===== config.mk =====
export PLATFORM = asap7
export DESIGN_NAME = mem_sram_bridge
export DESIGN_NICKNAME = d
export VERILOG_FILES = /design/src/rtl/mem_sram_bridge.sv
export SDC_FILE = /design/constraint.sdc
export NUM_CORES = 1
export LEC_CHECK = 0
export BUFFER_PORTS_ARGS = -buffer_cell BUFx4_ASAP7_75t_R
export CORE_MARGIN = 1
export CORE_UTILIZATION = 57
export CORNER = TC
export CTS_BUF_LIST = BUFx2_ASAP7_75t_R
export CTS_CLUSTER_SIZE = 14
export DETAILED_ROUTE_END_ITERATION = 16
export GPL_ROUTABILITY_DRIVEN = 0
export PLACE_DENSITY_LB_ADDON = 0.25
export SLEW_MARGIN = 10
export SYNTH_ARGS = -nofsm -noshare
export SYNTH_HDL_FRONTEND = slang
export SYNTH_SLANG_ARGS = --single-unit

===== constraint.sdc =====
# times in ps, capacitances in fF
create_clock -name clk -period 360 [get_ports clk]
set_clock_uncertainty 15 [all_clocks]
set_input_delay 36 -clock clk [delete_from_list [all_inputs] [get_ports clk]]
set_output_delay 36 -clock clk [all_outputs]
set_load 1 [all_outputs]

===== src/rtl/mem_sram_bridge.sv =====
`default_nettype none
// ============================================================================
//  Module      : mem_sram_bridge
//  Description : Bridges one arbitrated request at a time onto a 64-bit
//                synchronous single-port SRAM.
//                Flow: IDLE -> [WAIT] -> ACCESS -> RESP -> IDLE.
//                Byte/half/word/dword accesses are lane-aligned on the way
//                in. Read data is right-justified and zero-extended on the
//                way out.
//  Parameters  : WAIT_STATES (0..15) - idle cycles inserted before each access
//                ADDR_W              - SRAM word-address width (64-bit words)
//  Ports       : clk, rst_n (async assert, active low)
//                req_valid, PADDR, HWRITE, PDATA, HSIZE   - request side
//                busy, resp_valid, resp_rdata, resp_err   - response side
//                mem_en, mem_we, mem_addr, mem_be,
//                mem_wdata, mem_rdata                     - SRAM side
//  Options     : `define MEM_BRIDGE_MISALIGN_ERR_EN turns misaligned requests
//                into error responses that never touch the SRAM.
//  Revision    : 1.0 - initial release
// ============================================================================
module mem_sram_bridge #(
    parameter int WAIT_STATES = 0,
    parameter int ADDR_W      = 16
) (
    input  logic              clk,
    input  logic              rst_n,
    input  logic              req_valid,
    input  logic [63:0]       PADDR,
    input  logic              HWRITE,
    input  logic [63:0]       PDATA,
    input  logic [1:0]        HSIZE,
    output logic              busy,
    output logic              resp_valid,
    output logic [63:0]       resp_rdata,
    output logic              resp_err,
    output logic              mem_en,
    output logic              mem_we,
    output logic [ADDR_W-1:0] mem_addr,
    output logic [7:0]        mem_be,
    output logic [63:0]       mem_wdata,
    input  logic [63:0]       mem_rdata
);

    typedef enum logic [1:0] {
        ST_IDLE   = 2'd0,
        ST_WAIT   = 2'd1,
        ST_ACCESS = 2'd2,
        ST_RESP   = 2'd3
    } state_t;

    state_t            state_q, state_d;
    logic [3:0]        cnt_q,   cnt_d;
    logic [ADDR_W+2:0] addr_q,  addr_d;
    logic              we_q,    we_d;
    logic [63:0]       data_q,  data_d;
    logic [1:0]        size_q,  size_d;

    // Only the byte offset and the word address are needed from PADDR.
    logic unused_paddr_hi;
    assign unused_paddr_hi = ^PADDR[63:ADDR_W+3];

`ifdef MEM_BRIDGE_MISALIGN_ERR_EN
    logic err_q, err_d;
    logic w_misalign;

    // An access is aligned when the offset bits below its size are zero.
    always_comb begin
        w_misalign = 1'b0;
        case (HSIZE)
            2'd0:    w_misalign = 1'b0;
            2'd1:    w_misalign = PADDR[0];
            2'd2:    w_misalign = |PADDR[1:0];
            default: w_misalign = |PADDR[2:0];
        endcase
    end
`endif

    // ------------------------------------------------------------------
    // State register
    // ------------------------------------------------------------------
    always_ff @(posedge clk or negedge rst_n) begin
        if (!rst_n) begin
            state_q <= ST_IDLE;
            cnt_q   <= '0;
            addr_q  <= '0;
            we_q    <= 1'b0;
            data_q  <= '0;
            size_q  <= '0;
`ifdef MEM_BRIDGE_MISALIGN_ERR_EN
            err_q   <= 1'b0;
`endif
        end else begin
            state_q <= state_d;
            cnt_q   <= cnt_d;
            addr_q  <= addr_d;
            we_q    <= we_d;
            data_q  <= data_d;
            size_q  <= size_d;
`ifdef MEM_BRIDGE_MISALIGN_ERR_EN
            err_q   <= err_d;
`endif
        end
    end

    // ------------------------------------------------------------------
    // Next-state logic
    // ------------------------------------------------------------------
    always_comb begin
        state_d = state_q;
        cnt_d   = cnt_q;
        addr_d  = addr_q;
        we_d    = we_q;
        data_d  = data_q;
        size_d  = size_q;
`ifdef MEM_BRIDGE_MISALIGN_ERR_EN
        err_d   = err_q;
`endif
        case (state_q)
            ST_IDLE: begin
                if (req_valid) begin
                    addr_d = PADDR[ADDR_W+2:0];
                    we_d   = HWRITE;
                    data_d = PDATA;
                    size_d = HSIZE;
`ifdef MEM_BRIDGE_MISALIGN_ERR_EN
                    err_d  = w_misalign;
                    if (w_misalign) begin
                        state_d = ST_RESP;
                    end else
`endif
                    if (WAIT_STATES > 0) begin
                        state_d = ST_WAIT;
                        cnt_d   = 4'(WAIT_STATES);
                    end else begin
                        state_d = ST_ACCESS;
                    end
                end
            end
            ST_WAIT: begin
                // Counter holds the wait cycles still to spend including this one.
                if (cnt_q <= 4'd1) begin
                    state_d = ST_ACCESS;
                    cnt_d   = 4'd0;
                end else begin
                    cnt_d   = cnt_q - 4'd1;
                end
            end
            ST_ACCESS: state_d = ST_RESP;
            default:   state_d = ST_IDLE;
        endcase
    end

    // ------------------------------------------------------------------
    // Lane alignment
    // ------------------------------------------------------------------
    logic [7:0]  w_be_base;
    logic [63:0] w_rmask;
    logic [63:0] w_rshift;
    logic        w_rd_ok;

    always_comb begin
        w_be_base = 8'h00;
        w_rmask   = '0;
        case (size_q)
            2'd0:    begin w_be_base = 8'h01; w_rmask = 64'h0000_0000_0000_00FF; end
            2'd1:    begin w_be_base = 8'h03; w_rmask = 64'h0000_0000_0000_FFFF; end
            2'd2:    begin w_be_base = 8'h0F; w_rmask = 64'h0000_0000_FFFF_FFFF; end
            default: begin w_be_base = 8'hFF; w_rmask = 64'hFFFF_FFFF_FFFF_FFFF; end
        endcase
    end

    // SRAM data arrives during RESP, one cycle after the ACCESS strobe.
    assign w_rshift = mem_rdata >> {addr_q[2:0], 3'b000};

`ifdef MEM_BRIDGE_MISALIGN_ERR_EN
    assign w_rd_ok  = (state_q == ST_RESP) && !we_q && !err_q;
    assign resp_err = (state_q == ST_RESP) && err_q;
`else
    assign w_rd_ok  = (state_q == ST_RESP) && !we_q;
    assign resp_err = 1'b0;
`endif

    // ------------------------------------------------------------------
    // Outputs
    // ------------------------------------------------------------------
    assign busy       = (state_q != ST_IDLE);
    assign resp_valid = (state_q == ST_RESP);
    assign resp_rdata = w_rd_ok ? (w_rshift & w_rmask) : 64'd0;

    assign mem_en     = (state_q == ST_ACCESS);
    assign mem_we     = (state_q == ST_ACCESS) && we_q;
    // An 8-bit shift drops lanes that would spill past the dword on misaligned accesses.
    assign mem_be     = (state_q == ST_ACCESS) ? (w_be_base << addr_q[2:0]) : 8'h00;
    assign mem_addr   = addr_q[ADDR_W+2:3];
    assign mem_wdata  = data_q << {addr_q[2:0], 3'b000};

endmodule
`default_nettype wire

Yosys cells after proc, flatten, opt, wreduce, memory -nomap -nowiden --
Cells that the tools add are included.
Word-level totals: output and inout port bits 157, input port bits 198, word-level logic and storage cells 35, bits in registers 92
Cells by class: reduce and logical (&&, ||, !) cells 8, shifts and indexed selects 3, eq/ne operators 7, $lt $le $gt $ge 1, add/subtract/negate cells 1, multiplexer cells 8, bitwise operators 1
Operators by type and width (number):
- case mux 64 bit (3 select lines) | 1
- AND 64 bit | 1
- 2-to-1 mux 64 bit | 1
- left shift 64 x 6 -> 64 bit | 1
- >> shifter 64 x 6 -> 64 bit | 1
- case mux 8 bit (3 select lines) | 1
- 2-to-1 mux 8 bit | 1
- left shift 8 x 3 -> 8 bit | 1
- equality test 2 bit (second input constant) | 3
- case mux 2 bit (3 select lines) | 1
- equality test 2 x 1 -> 1 bit (second input constant) | 2
- less-or-equal comparator 4 x 1 -> 1 bit (second input constant) | 1
- logical NOT 2 bit | 2
- 2-to-1 mux 2 bit | 2
- 2-to-1 mux 4 bit | 1
- != test 2 bit (second input constant) | 2
- AND reduction 2 bit | 2
- subtractor 4 x 1 -> 4 bit (second input constant) | 1
- logical AND 1 bit | 2
- nonzero test 2 bit | 1
- logical NOT 1 bit | 1

Depth between registers and ports, before layout --
Gate-level depths: netlist (run 1).
depth after elaboration 4, gate-level depth with buffers 7, depth with buffers taken out 5

Worst setup path after synthesis (run 1) --
Ideal clock, no wire load.
path kind register -> output, from register addr_q[2], to output resp_rdata[3], arrival 222.2 ps, data required time 309.0 ps, path slack 86.8 ps, stages on the path, launching flop included 6, buffers on the path 1, cells stage by stage DFFASRHQNx1 -> AND2x2 -> BUFx2 -> OA211x2 -> AO21x1 -> AO32x1
On the way: word-level cells in the longest chain between the ends 3
Ends and longest elaborated chain:
- from (decl) | RTL line 53 | logic [ADDR_W+2:0] addr_q, addr_d;
- from (signal assigned) | RTL line 95 | addr_q <= addr_d;
- >> shifter 64 x 6 -> 64 bit | RTL line 173 | assign w_rshift = mem_rdata >> {addr_q[2:0], 3'b000};
- AND 64 bit | RTL line 188 | assign resp_rdata = w_rd_ok ? (w_rshift & w_rmask) : 64'd0;
- 2-to-1 mux 64 bit | RTL line 188
- to (decl) | RTL line 34 | output logic [63:0] resp_rdata,
Every way passes these cells.

Final worst setup path (run 1) --
from register addr_q[1], to output mem_wdata[62]
On the way: word-level cells in the longest chain between the ends 1
Ends and longest elaborated chain:
- left shift 64 x 6 -> 64 bit | RTL line 195 | assign mem_wdata = data_q << {addr_q[2:0], 3'b000};
- to (decl) | RTL line 40 | output logic [63:0] mem_wdata,
Every way passes these cells.

==> flow_summary.ini, run 1 <==
[floorplanning]
io-pin-count = 355
die_y_um = 16.78
start_util_pct = 57.96
die_w_um = 16.78
die_area_sq_um = 281.7
core-area_sq_um = 214.9
rows = 54

[detailed_routing]
vias = 15585
drt-total-wl_mm = 6.010
drc = 0
final_antenna_net_count = 0
firstDrtPassIters = 5
dr.first_iter.drc_count = 541
via_per_inst = 8.433
wire_per_inst_um = 3.252

[worst_setup_path]
crit_path_start_kind = flop
crit_path_max_incr_delay_ps = 78
crit_chain = BUFx6f, BUFx12f, INVx6, BUFx12f, OA211x2, OR3x1, OA21x2, BUFx4
cp_common_cell = BUFx12f
crit_arrival_ps = 366
cpMaxStageDelayCell = DFFASRHQNx1
crit_family = buffers and inverters
path_buf_inv = 5
critPathKind = flop to output port
cp_max_fo = 13
crit_required_ps = 309
critPathCaptureType = output port

[synth]
syn-cell-area_sq_um = 124.6
yosys_most_used_dff = DFFASRHQNx1
ys_ff_latch = 92
syn_inst = 1066
synth.avg_cell_area_sq_um = 0.1169
yosys_warnings = 1
synth_cell_type_count = 34
yosysSeqAreaShare_pct = 28.00
postSynth.asyncResetShare_pct = 100.0

[timing]
relSlewSlack_pct = 29.02
finalSetupViolCount = 136
finalSetupTns_ps = -5562
worst_pin_slew_ps = 227.1
worst_slack_ps = -57.41
rsz0062_at_grt = yes
finalHoldViolCount = 0
max_freq_mhz = 2396
period_needed_ps = 417.4
period_share_pct = 115.9
finalMaxSlewViolations = 0

[finish]
mostFrequentLayoutCells = 275 x BUFx2, 218 x BUFx4, 189 x AO21x1
layout_commonest_cell = BUFx2
final_net_count = 1933
n_antenna_cell = 0
syn_to_final_growth_pct = 59.25
drive_above_1_share_pct = 59.89
utilization_pct = 92.29

[place]
dp_hpwl_mm = 2.749
io_buffers = 308

[cts]
clock-sinks = 92
cts_buffer_depth = 2
cts_tree = done
clkTransAtPathRegs_ps = 59
clk_latency_ps = 79
root_buffer = BUFx2
cts_buffers = 9
htree_levels = 3

[power_and_ir_drop]
powerDensity_mw_per_mm2 = 22660
p_leak_nw = 187.9
peakVddDrop_v = 0.007515

[global_route]
grt_pass1_vias = 13250
grt_max_degree = 51
m2_usage_pct = 40.71
top_usage_layer = M3
use_m3_pct = 47.26
use_m4_pct = 7.384
grt.overflow.total = 0
grtUsageTotal_pct = 21.50
grt_pass1_wl_mm = 7.510

[run]
cap_violations = 0

[run_status]
violations = negative setup slack
status = finished, violations left

[hold_path]
worst_hold_path_type = primary input to flop
power breakdown:
| part | total (mW) | internal, mW | switching (mW) | leakage, nW |
|---|---|---|---|---|
| registers | 0.715 | 0.498 | 0.217 | 15.7 |
| clock network | 0.168 | 0.0385 | 0.130 | 1.52 |
| logic | 3.61 | 2.02 | 1.60 | 171 |
timing repair:
action | CTS | global route
cloned | 33 | 7
pin swaps | 24 | 57
hold buffers | 261 | 5
setup endpoints to repair | 136 | 136
hold endpoints to repair | 129 | 7
setup buffers | 26 | 9
gates resized for setup | 212 | 131
cells by family after synthesis:
group,synth area share [%]
other,0.07022
buffers and inverters,10.29
AOI/OAI and AO/OA,34.82
DFF,28.00
and+or+nand+nor,26.83
final cells by class:
| class | instances | area [sq um] |
|---|---|---|
| clock buffers | 9 | 0.6561 |
| clock inverters | 7 | 0.9331 |
| fillers | 594 | 16.56 |
| inverters | 64 | 3.062 |
| multi-input cells | 796 | 80.95 |
| flip-flops and latches | 92 | 34.88 |
| well taps | 108 | 3.149 |
| tie cells | 93 | 4.068 |
| repair buffers | 677 | 70.51 |
| repair inverters | 2 | 0.1750 |
registers in the layout, summed over array words and instances (netlist names):
register,count
state_q,2
we_q,1
size_q,2
cnt_q,4
data_q,64
addr_q,19
cells in the mapped netlist, drive strengths merged, types with 15 or more instances:
master	count	share of area, %
AO21	191	13
AND2	139	9.8
BUF	118	8.0
NOR2	104	7.3
DFFASRHQN	92	28
NAND2	80	5.6
OA211	79	7.4
INV	64	2.3
OA21	60	4.9
AO32	29	2.7
AO22	27	2.8
AND3	24	1.8
OR3	15	1.1
worst paths after layout:
kind	startpoint	to	slack, ps	cells past startpoint
worst max-delay path	addr_q[1]$_DFFE_PN0P_	mem_wdata[62]	-57	8
worst min-delay path	PADDR[15]	addr_q[15]$_DFFE_PN0P_	9	5
worst max register to register	state_q[1]$_DFFE_PN0P_	addr_q[3]$_DFFE_PN0P_	4	7
worst min register to register	cnt_q[3]$_DFFE_PN0P_	cnt_q[3]$_DFFE_PN0P_	47	1
max in group asynchronous	rst_n	data_q[58]$_DFFE_PN0P_	208	6
min in group asynchronous	rst_n	data_q[1]$_DFFE_PN0P_	18	6
per-layer routing:
metal	share of wire [%]	wire length (um)	vias to the layer above
M1	-	-	4916
M2	23	1374	7573
M3	49	2921	2471
M4	18	1099	576
M5	9.1	549	32
M6	0.33	20	17
M7	0.73	44	-
tightest hold or removal path, cell delays in order:
cell and delay [ps]:
BUFx2 15, BUFx4 24, BUFx2 18, AO21x1 19, BUFx2 18
metrics by stage:
| stage | total power, mW | setup slack [ps] | instances | cell area, sq um | hold slack (ps) |
|---|---|---|---|---|---|
| 2_1_floorplan | 2.554 | 86.84 | 1157 | 128.6 | -0.1627 |
| 3_3_place_gp | 3.157 | 18.40 | 1492 | 157.7 | 41.44 |
| 3_5_place_dp | 3.182 | 15.37 | 1492 | 157.7 | 42.01 |
| 4_1_cts | 4.003 | -38.35 | 1828 | 192.0 | 0.1521 |
| 5_1_grt | 4.529 | -61.64 | 1848 | 198.4 | 6.271 |
| 6_report | 4.495 | -57.41 | 1848 | 198.4 | 8.788 |
(Power assumes the default switching activity.)
==> run 2, diff against run 1 <==
==> constraint.sdc (replaced) <==
# times in ps, capacitances in fF
create_clock -name clk -period 540 [get_ports clk]
set_clock_uncertainty 15 [all_clocks]
set_input_delay 54 -clock clk [delete_from_list [all_inputs] [get_ports clk]]
set_output_delay 54 -clock clk [all_outputs]
set_load 1 [all_outputs]
==> run 2 against run 1 <==
Effect of this change:
- the flow finishes with violations (max-slew violations)
- design area down 15%
- global-route usage is 6.3 points lower
- critical path depth shrank 2
- core utilization fell by 14 points
- sequential cell count unchanged
- critical endpoint is now resp_rdata[2]
- hold slack got worse by 5.3 ps
- largest cell class unchanged
- die area unchanged
- via count down 22%
- worst setup slack improved by 83 ps
- final cell count is 11% lower
- total power is 50% lower
- clock-buffer cell count stayed put
==> flow_summary.ini, run 2 (synthesis results as in run 1) <==
[power_and_ir_drop]
powerDensity_mw_per_mm2 = 13290
p_leak_nw = 141.3
peakVddDrop_v = 0.009229

[place]
dp_cells = 1465
io_buffers = 308
dp_hpwl_mm = 2.610
dp_slack_ps = 142.6

[cts]
clock-sinks = 92
root_buffer = BUFx2
holdBufCountCts = 118
clkTransAtPathRegs_ps = 49
cts_buffers = 9
cts_resized = 0
clk_latency_ps = 75
htree_levels = 3
cts_setup_buffers = 0
cts_tree = done
cts_buffer_depth = 2

[detailed_routing]
dr.first_iter.drc_count = 374
m3WireLength_mm = 1.940
drc = 0
vias = 12108
via_per_inst = 7.369
final_antenna_net_count = 0
m2Wirelength_mm = 1.117
wire_per_inst_um = 2.340
wl_m4_um = 555
firstDrtPassIters = 5
drt-total-wl_mm = 3.845

[floorplanning]
die_w_um = 16.78
die_y_um = 16.78
rows = 54
io-pin-count = 355
start_util_pct = 57.96
core-area_sq_um = 214.9
die_area_sq_um = 281.7

[global_route]
m2_usage_pct = 32.04
grt.overflow.total = 0
grtUsageTotal_pct = 15.25
grt_max_degree = 191
grt_pass1_wl_mm = 5.526
use_m3_pct = 32.37
use_m4_pct = 4.714
grt_pass1_vias = 10872
top_usage_layer = M3

[finish]
layout_commonest_cell = BUFx4
utilization_pct = 78.07
layout.cells.non_filler = 1643
mostFrequentLayoutCells = 308 x BUFx4, 191 x AO21x1, 171 x BUFx2
regMostFlops = data_q
n_fill_cell = 1044
reg_top3 = data_q (64), addr_q (19), cnt_q (4)
drive_above_1_share_pct = 52.25
largest_reg_flops = 64
n_antenna_cell = 0
syn_to_final_growth_pct = 34.70
final_net_count = 1728

[worst_setup_path]
crit_required_ps = 471
cp_max_fo = 135
r2r-start = state_q[0]$_DFFE_PN0P_
r2r_slack_ps = 112
setup.worst_path.end = resp_rdata[2]
critPathCaptureType = output port
startpoint = addr_q[1]$_DFFE_PN0P_
ff2ff_path_depth = 4
crit_arrival_ps = 445
crit_path_start_kind = flop
rr_endpoint = data_q[38]$_DFFE_PN0P_
critPathKind = flop to output port

[hold_path]
min_from = PDATA[45]
worst_hold_path_type = primary input to flop

[timing]
period_share_pct = 95.17
rsz0062_at_grt = no
worst_slack_ps = 26.08
worst_pin_slew_ps = 464.8
finalSetupViolCount = 0
period_needed_ps = 513.9
finalMaxSlewViolations = 110
max_freq_mhz = 1946
holdWs_ps = 3.490
finalHoldViolCount = 0
relSlewSlack_pct = -45.25
finalSetupTns_ps = 0

[run_status]
violations = max-slew violations
status = finished, violations left

[run]
cap_violations = 0
run 2: report_power, final:
group	total [mW]	switching [mW]	leakage [nW]	internal, mW
Combinational	1.67	0.747	124	0.919
Clock	0.102	0.0782	1.35	0.0241
Sequential	0.461	0.129	15.7	0.332
run 2: final cells by class:
type	instances	area (sq um)	area share (%)
flip-flops and latches	92	34.88	20.78
well taps	108	3.149	1.877
clock inverters	7	0.8456	0.5040
tie cells	93	4.068	2.424
clock buffers	9	0.6561	0.3910
repair buffers	480	44.53	26.54
inverters	64	2.887	1.720
multi-input cells	790	76.79	45.76
run 2: how the worst min path moves through the flow:
| stage | end | depth (start not counted) |
|---|---|---|
| 3_5_place_dp | cnt_q[3]$_DFFE_PN0P_ | 1 |
| 5_1_grt | data_q[45]$_DFFE_PN0P_ | 3 |
| 3_3_place_gp | cnt_q[3]$_DFFE_PN0P_ | 1 |
| 2_1_floorplan | addr_q[0]$_DFFE_PN0P_ | 0 |
| 6_report | data_q[45]$_DFFE_PN0P_ | 3 |
| 4_1_cts | data_q[11]$_DFFE_PN0P_ | 3 |
run 2: critical path: stages (launching register included):
cell and delay (ps):
DFFASRHQNx1 86, BUFx6f 59, AND2x2 61, AO21x1 26, OA21x2 26, AO32x1 32
BUFx4 27
run 2: per-layer routing:
metal | vias up | part of all wire [%]
M7 | - | 0.026
M6 | 2 | 0
M2 | 6229 | 29
M4 | 224 | 14
M5 | 2 | 6.0
M3 | 1151 | 50
M1 | 4500 | -
run 2: stage by stage:
step	cell area (sq um)	power, mW
after CTS	164.6	2.191
after global placement	154.5	2.063
after global routing	167.8	2.295
after floorplan	128.6	1.703
final	167.8	2.230
after detailed placement	154.5	2.079
==> run 3, diff against run 2 <==
--- a/config.mk
+++ b/config.mk
@@ -5,15 +5,16 @@
 export SDC_FILE = /design/constraint.sdc
 export NUM_CORES = 1
 export LEC_CHECK = 0
+export ABC_AREA = 1
 export BUFFER_PORTS_ARGS = -buffer_cell BUFx4_ASAP7_75t_R
 export CORE_MARGIN = 1
-export CORE_UTILIZATION = 57
+export CORE_UTILIZATION = 58
 export CORNER = TC
 export CTS_BUF_LIST = BUFx2_ASAP7_75t_R
 export CTS_CLUSTER_SIZE = 14
 export DETAILED_ROUTE_END_ITERATION = 16
 export GPL_ROUTABILITY_DRIVEN = 0
-export PLACE_DENSITY_LB_ADDON = 0.25
+export PLACE_DENSITY = 0.89
 export SLEW_MARGIN = 10
 export SYNTH_ARGS = -nofsm -noshare
 export SYNTH_HDL_FRONTEND = slang
==> run 3 against run 2 <==
Effect of this change:
- design area is 8.6% higher
- final cell count is 8.3% higher
- register-to-register slack better by 61 ps
- maximum frequency is 4.7% lower
- sequential power is 4% lower
- routed wire length is 7.2% higher
- largest power group unchanged
- sequential cell count stayed put
- highest routed layer unchanged
- synthesized cell count is 9.2% higher
- the flow now finishes without violations
- die area is 5.9% higher
==> flow_summary.ini, run 3 <==
[floorplanning]
die_area_sq_um = 298.4
core-area_sq_um = 230.2
rows = 56
io-pin-count = 355
start_util_pct = 58.77
die_w_um = 17.27
die_y_um = 17.27

[synth]
yosys_most_used_dff = DFFASRHQNx1
synth.avg_cell_area_sq_um = 0.1163
yosys.area.top_type = DFFASRHQNx1
yosys_warnings = 1
yosysTopAreaCellShare_pct = 25.77
yosysSeqAreaShare_pct = 25.77
syn_inst = 1164
postSynth.asyncResetShare_pct = 100.0
synth.most_common_cell = NOR2x1
ys_ff_latch = 92
synth_commonest_cells = 218 x NOR2x1, 148 x AOI21x1, 138 x NAND2x1
synth_area_leaders = DFFASRHQNx1 26%, NOR2x1 14%, AOI21x1 13%
synth_cell_type_count = 28
syn-cell-area_sq_um = 135.3

[detailed_routing]
final_antenna_net_count = 0
vias = 12662
drc = 0
drt-total-wl_mm = 4.120
via_per_inst = 7.113
wire_per_inst_um = 2.315
firstDrtPassIters = 4
dr.first_iter.drc_count = 306

[power_and_ir_drop]
p_leak_nw = 146.7
power.switching_mw = 1.192
clkPwrFrac_pct = 4.6
peakVddDrop_v = 0.007092
intPower_mw = 1.139
p_seq_share_pct = 19.0
power.share.switching_pct = 51.12
finalPower_mw = 2.331
combPwrFrac_pct = 76.4
powerDensity_mw_per_mm2 = 12800

[cts]
cts_tree = done
cts_buffer_depth = 2
clk_latency_ps = 79
htree_levels = 3
clock-sinks = 92
clkTransAtPathRegs_ps = 58
root_buffer = BUFx2
cts_resized = 0
cts_buffers = 9

[worst_setup_path]
startpoint = addr_q[0]$_DFFE_PN0P_
crit_required_ps = 471
crit_arrival_ps = 470
critPathKind = flop to output port
r2r-start = state_q[0]$_DFFE_PN0P_
ff2ff_path_depth = 5
cp_max_fo = 75
critPathCaptureType = output port
crit_path_start_kind = flop

[finish]
n_antenna_cell = 0
regMostFlops = data_q
reg_top3 = data_q (64), addr_q (19), cnt_q (4)
final_net_count = 1861
utilization_pct = 79.12
drive_above_1_share_pct = 38.13
n_fill_cell = 998
largest_reg_flops = 64
syn_to_final_growth_pct = 34.62
mostFrequentLayoutCells = 308 x BUFx4, 218 x NOR2x1, 180 x BUFx2
layout_commonest_cell = BUFx4

[run_status]
status = completed

[timing]
period_needed_ps = 539.5
finalSetupViolCount = 0
rsz0062_at_grt = no
max_freq_mhz = 1854
holdWs_ps = 3.187
period_share_pct = 99.90
finalHoldViolCount = 0
relSlewSlack_pct = 13.22
finalSetupTns_ps = 0
finalMaxSlewViolations = 0
worst_pin_slew_ps = 277.7

[global_route]
grt_pass1_wl_mm = 6.087
grt_pass1_vias = 11683
grt.overflow.total = 0
grt_max_degree = 109
grtUsageTotal_pct = 16.00

[place]
io_buffers = 308
dp_hpwl_mm = 2.875

[hold_path]
min_from = PDATA[40]
hold_depth = 3
worst_hold_path_type = primary input to flop

[run]
cap_violations = 0
run 3: cell count changes after synthesis, sizes merged, moves of 12 or more:
cell and change:
AOI21 +143, NOR2 +117, AO21 -82, OA211 -79, AND2 -78, OAI21 +76, NAND2 +63, OA21 -36
AO32 -29, AO22 -27, AND3 +22, NOR3 +18, BUF -14, NAND3 +12
run 3: worst max-delay path: stages, from the launching register on:
cell and delay (ps):
DFFASRHQNx1 118, BUFx6f 54, NAND2x1 63, AOI21x1 24, NAND2x1 23, AOI21x1 16, BUFx4 32
run 3: timing repair:
item / in CTS / in global routing
setup endpoints to repair: 0 / 9
hold buffers: 143 / 28
hold endpoints to repair: 91 / 32
setup buffers: 0 / 1
run 3: final cells by class:
| cell class | instances | area [sq um] | share of cell area [%] |
|---|---|---|---|
| inverter | 65 | 2.989 | 1.641 |
| tap | 112 | 3.266 | 1.793 |
| tie | 93 | 4.068 | 2.233 |
| multi-input combinational | 901 | 88.78 | 48.74 |
| clock buffer | 9 | 0.6561 | 0.3602 |
| sequential | 92 | 34.88 | 19.15 |
| clock inverter | 7 | 1.298 | 0.7123 |
| timing repair buffer | 501 | 46.23 | 25.38 |
run 3: kinds of logic (layout without fill, tap and decap cells):
kind of cell / count (synthesis) / count (layout) / share of synthesized area, %
buffers and inverters: 169 / 582 / 8.555
AND/OR/NAND/NOR: 541 / 541 / 37.16
flip-flops: 92 / 92 / 25.77
other: 2 / 93 / 0.06465
AO/OA/AOI/OAI: 360 / 360 / 28.45
run 3: per-stage QoR:
step                      setup WS [ps]  instance area (sq um)  instances
final                            0.5365                  182.2       1780
after detailed placement          105.0                  167.7       1592
after CTS                         13.58                  180.0       1751
after floorplan                   253.1                  139.3       1255
after global routing              1.391                  182.2       1780
after global placement            105.1                  167.7       1592
run 3: final timing paths:
check | endpoint | slack, ps
max in group asynchronous | data_q[37]$_DFFE_PN0P_ | 411
worst min register to register | cnt_q[3]$_DFFE_PN0P_ | 53
worst min-delay path | data_q[40]$_DFFE_PN0P_ | 3
min in group asynchronous | state_q[0]$_DFFE_PN0P_ | 8
worst max-delay path | resp_rdata[23] | 0.5
worst max register to register | data_q[42]$_DFFE_PN0P_ | 172
run 3: routing by layer:
layer	GRT usage, %	routed length, um
M7	0	2
M6	0	1
M5	4.851	212
M4	4.480	560
M3	35.90	2179
M2	32.27	1164
run 3: power by group through the flow:
stage | Clock (mW) | Combinational [mW] | Sequential [mW]
after floorplan | 0 | 1.34 | 0.415
after global placement | 0 | 1.71 | 0.444
final | 0.108 | 1.78 | 0.443
after global routing | 0.112 | 1.84 | 0.447
after CTS | 0.105 | 1.74 | 0.439
after detailed placement | 0 | 1.72 | 0.446
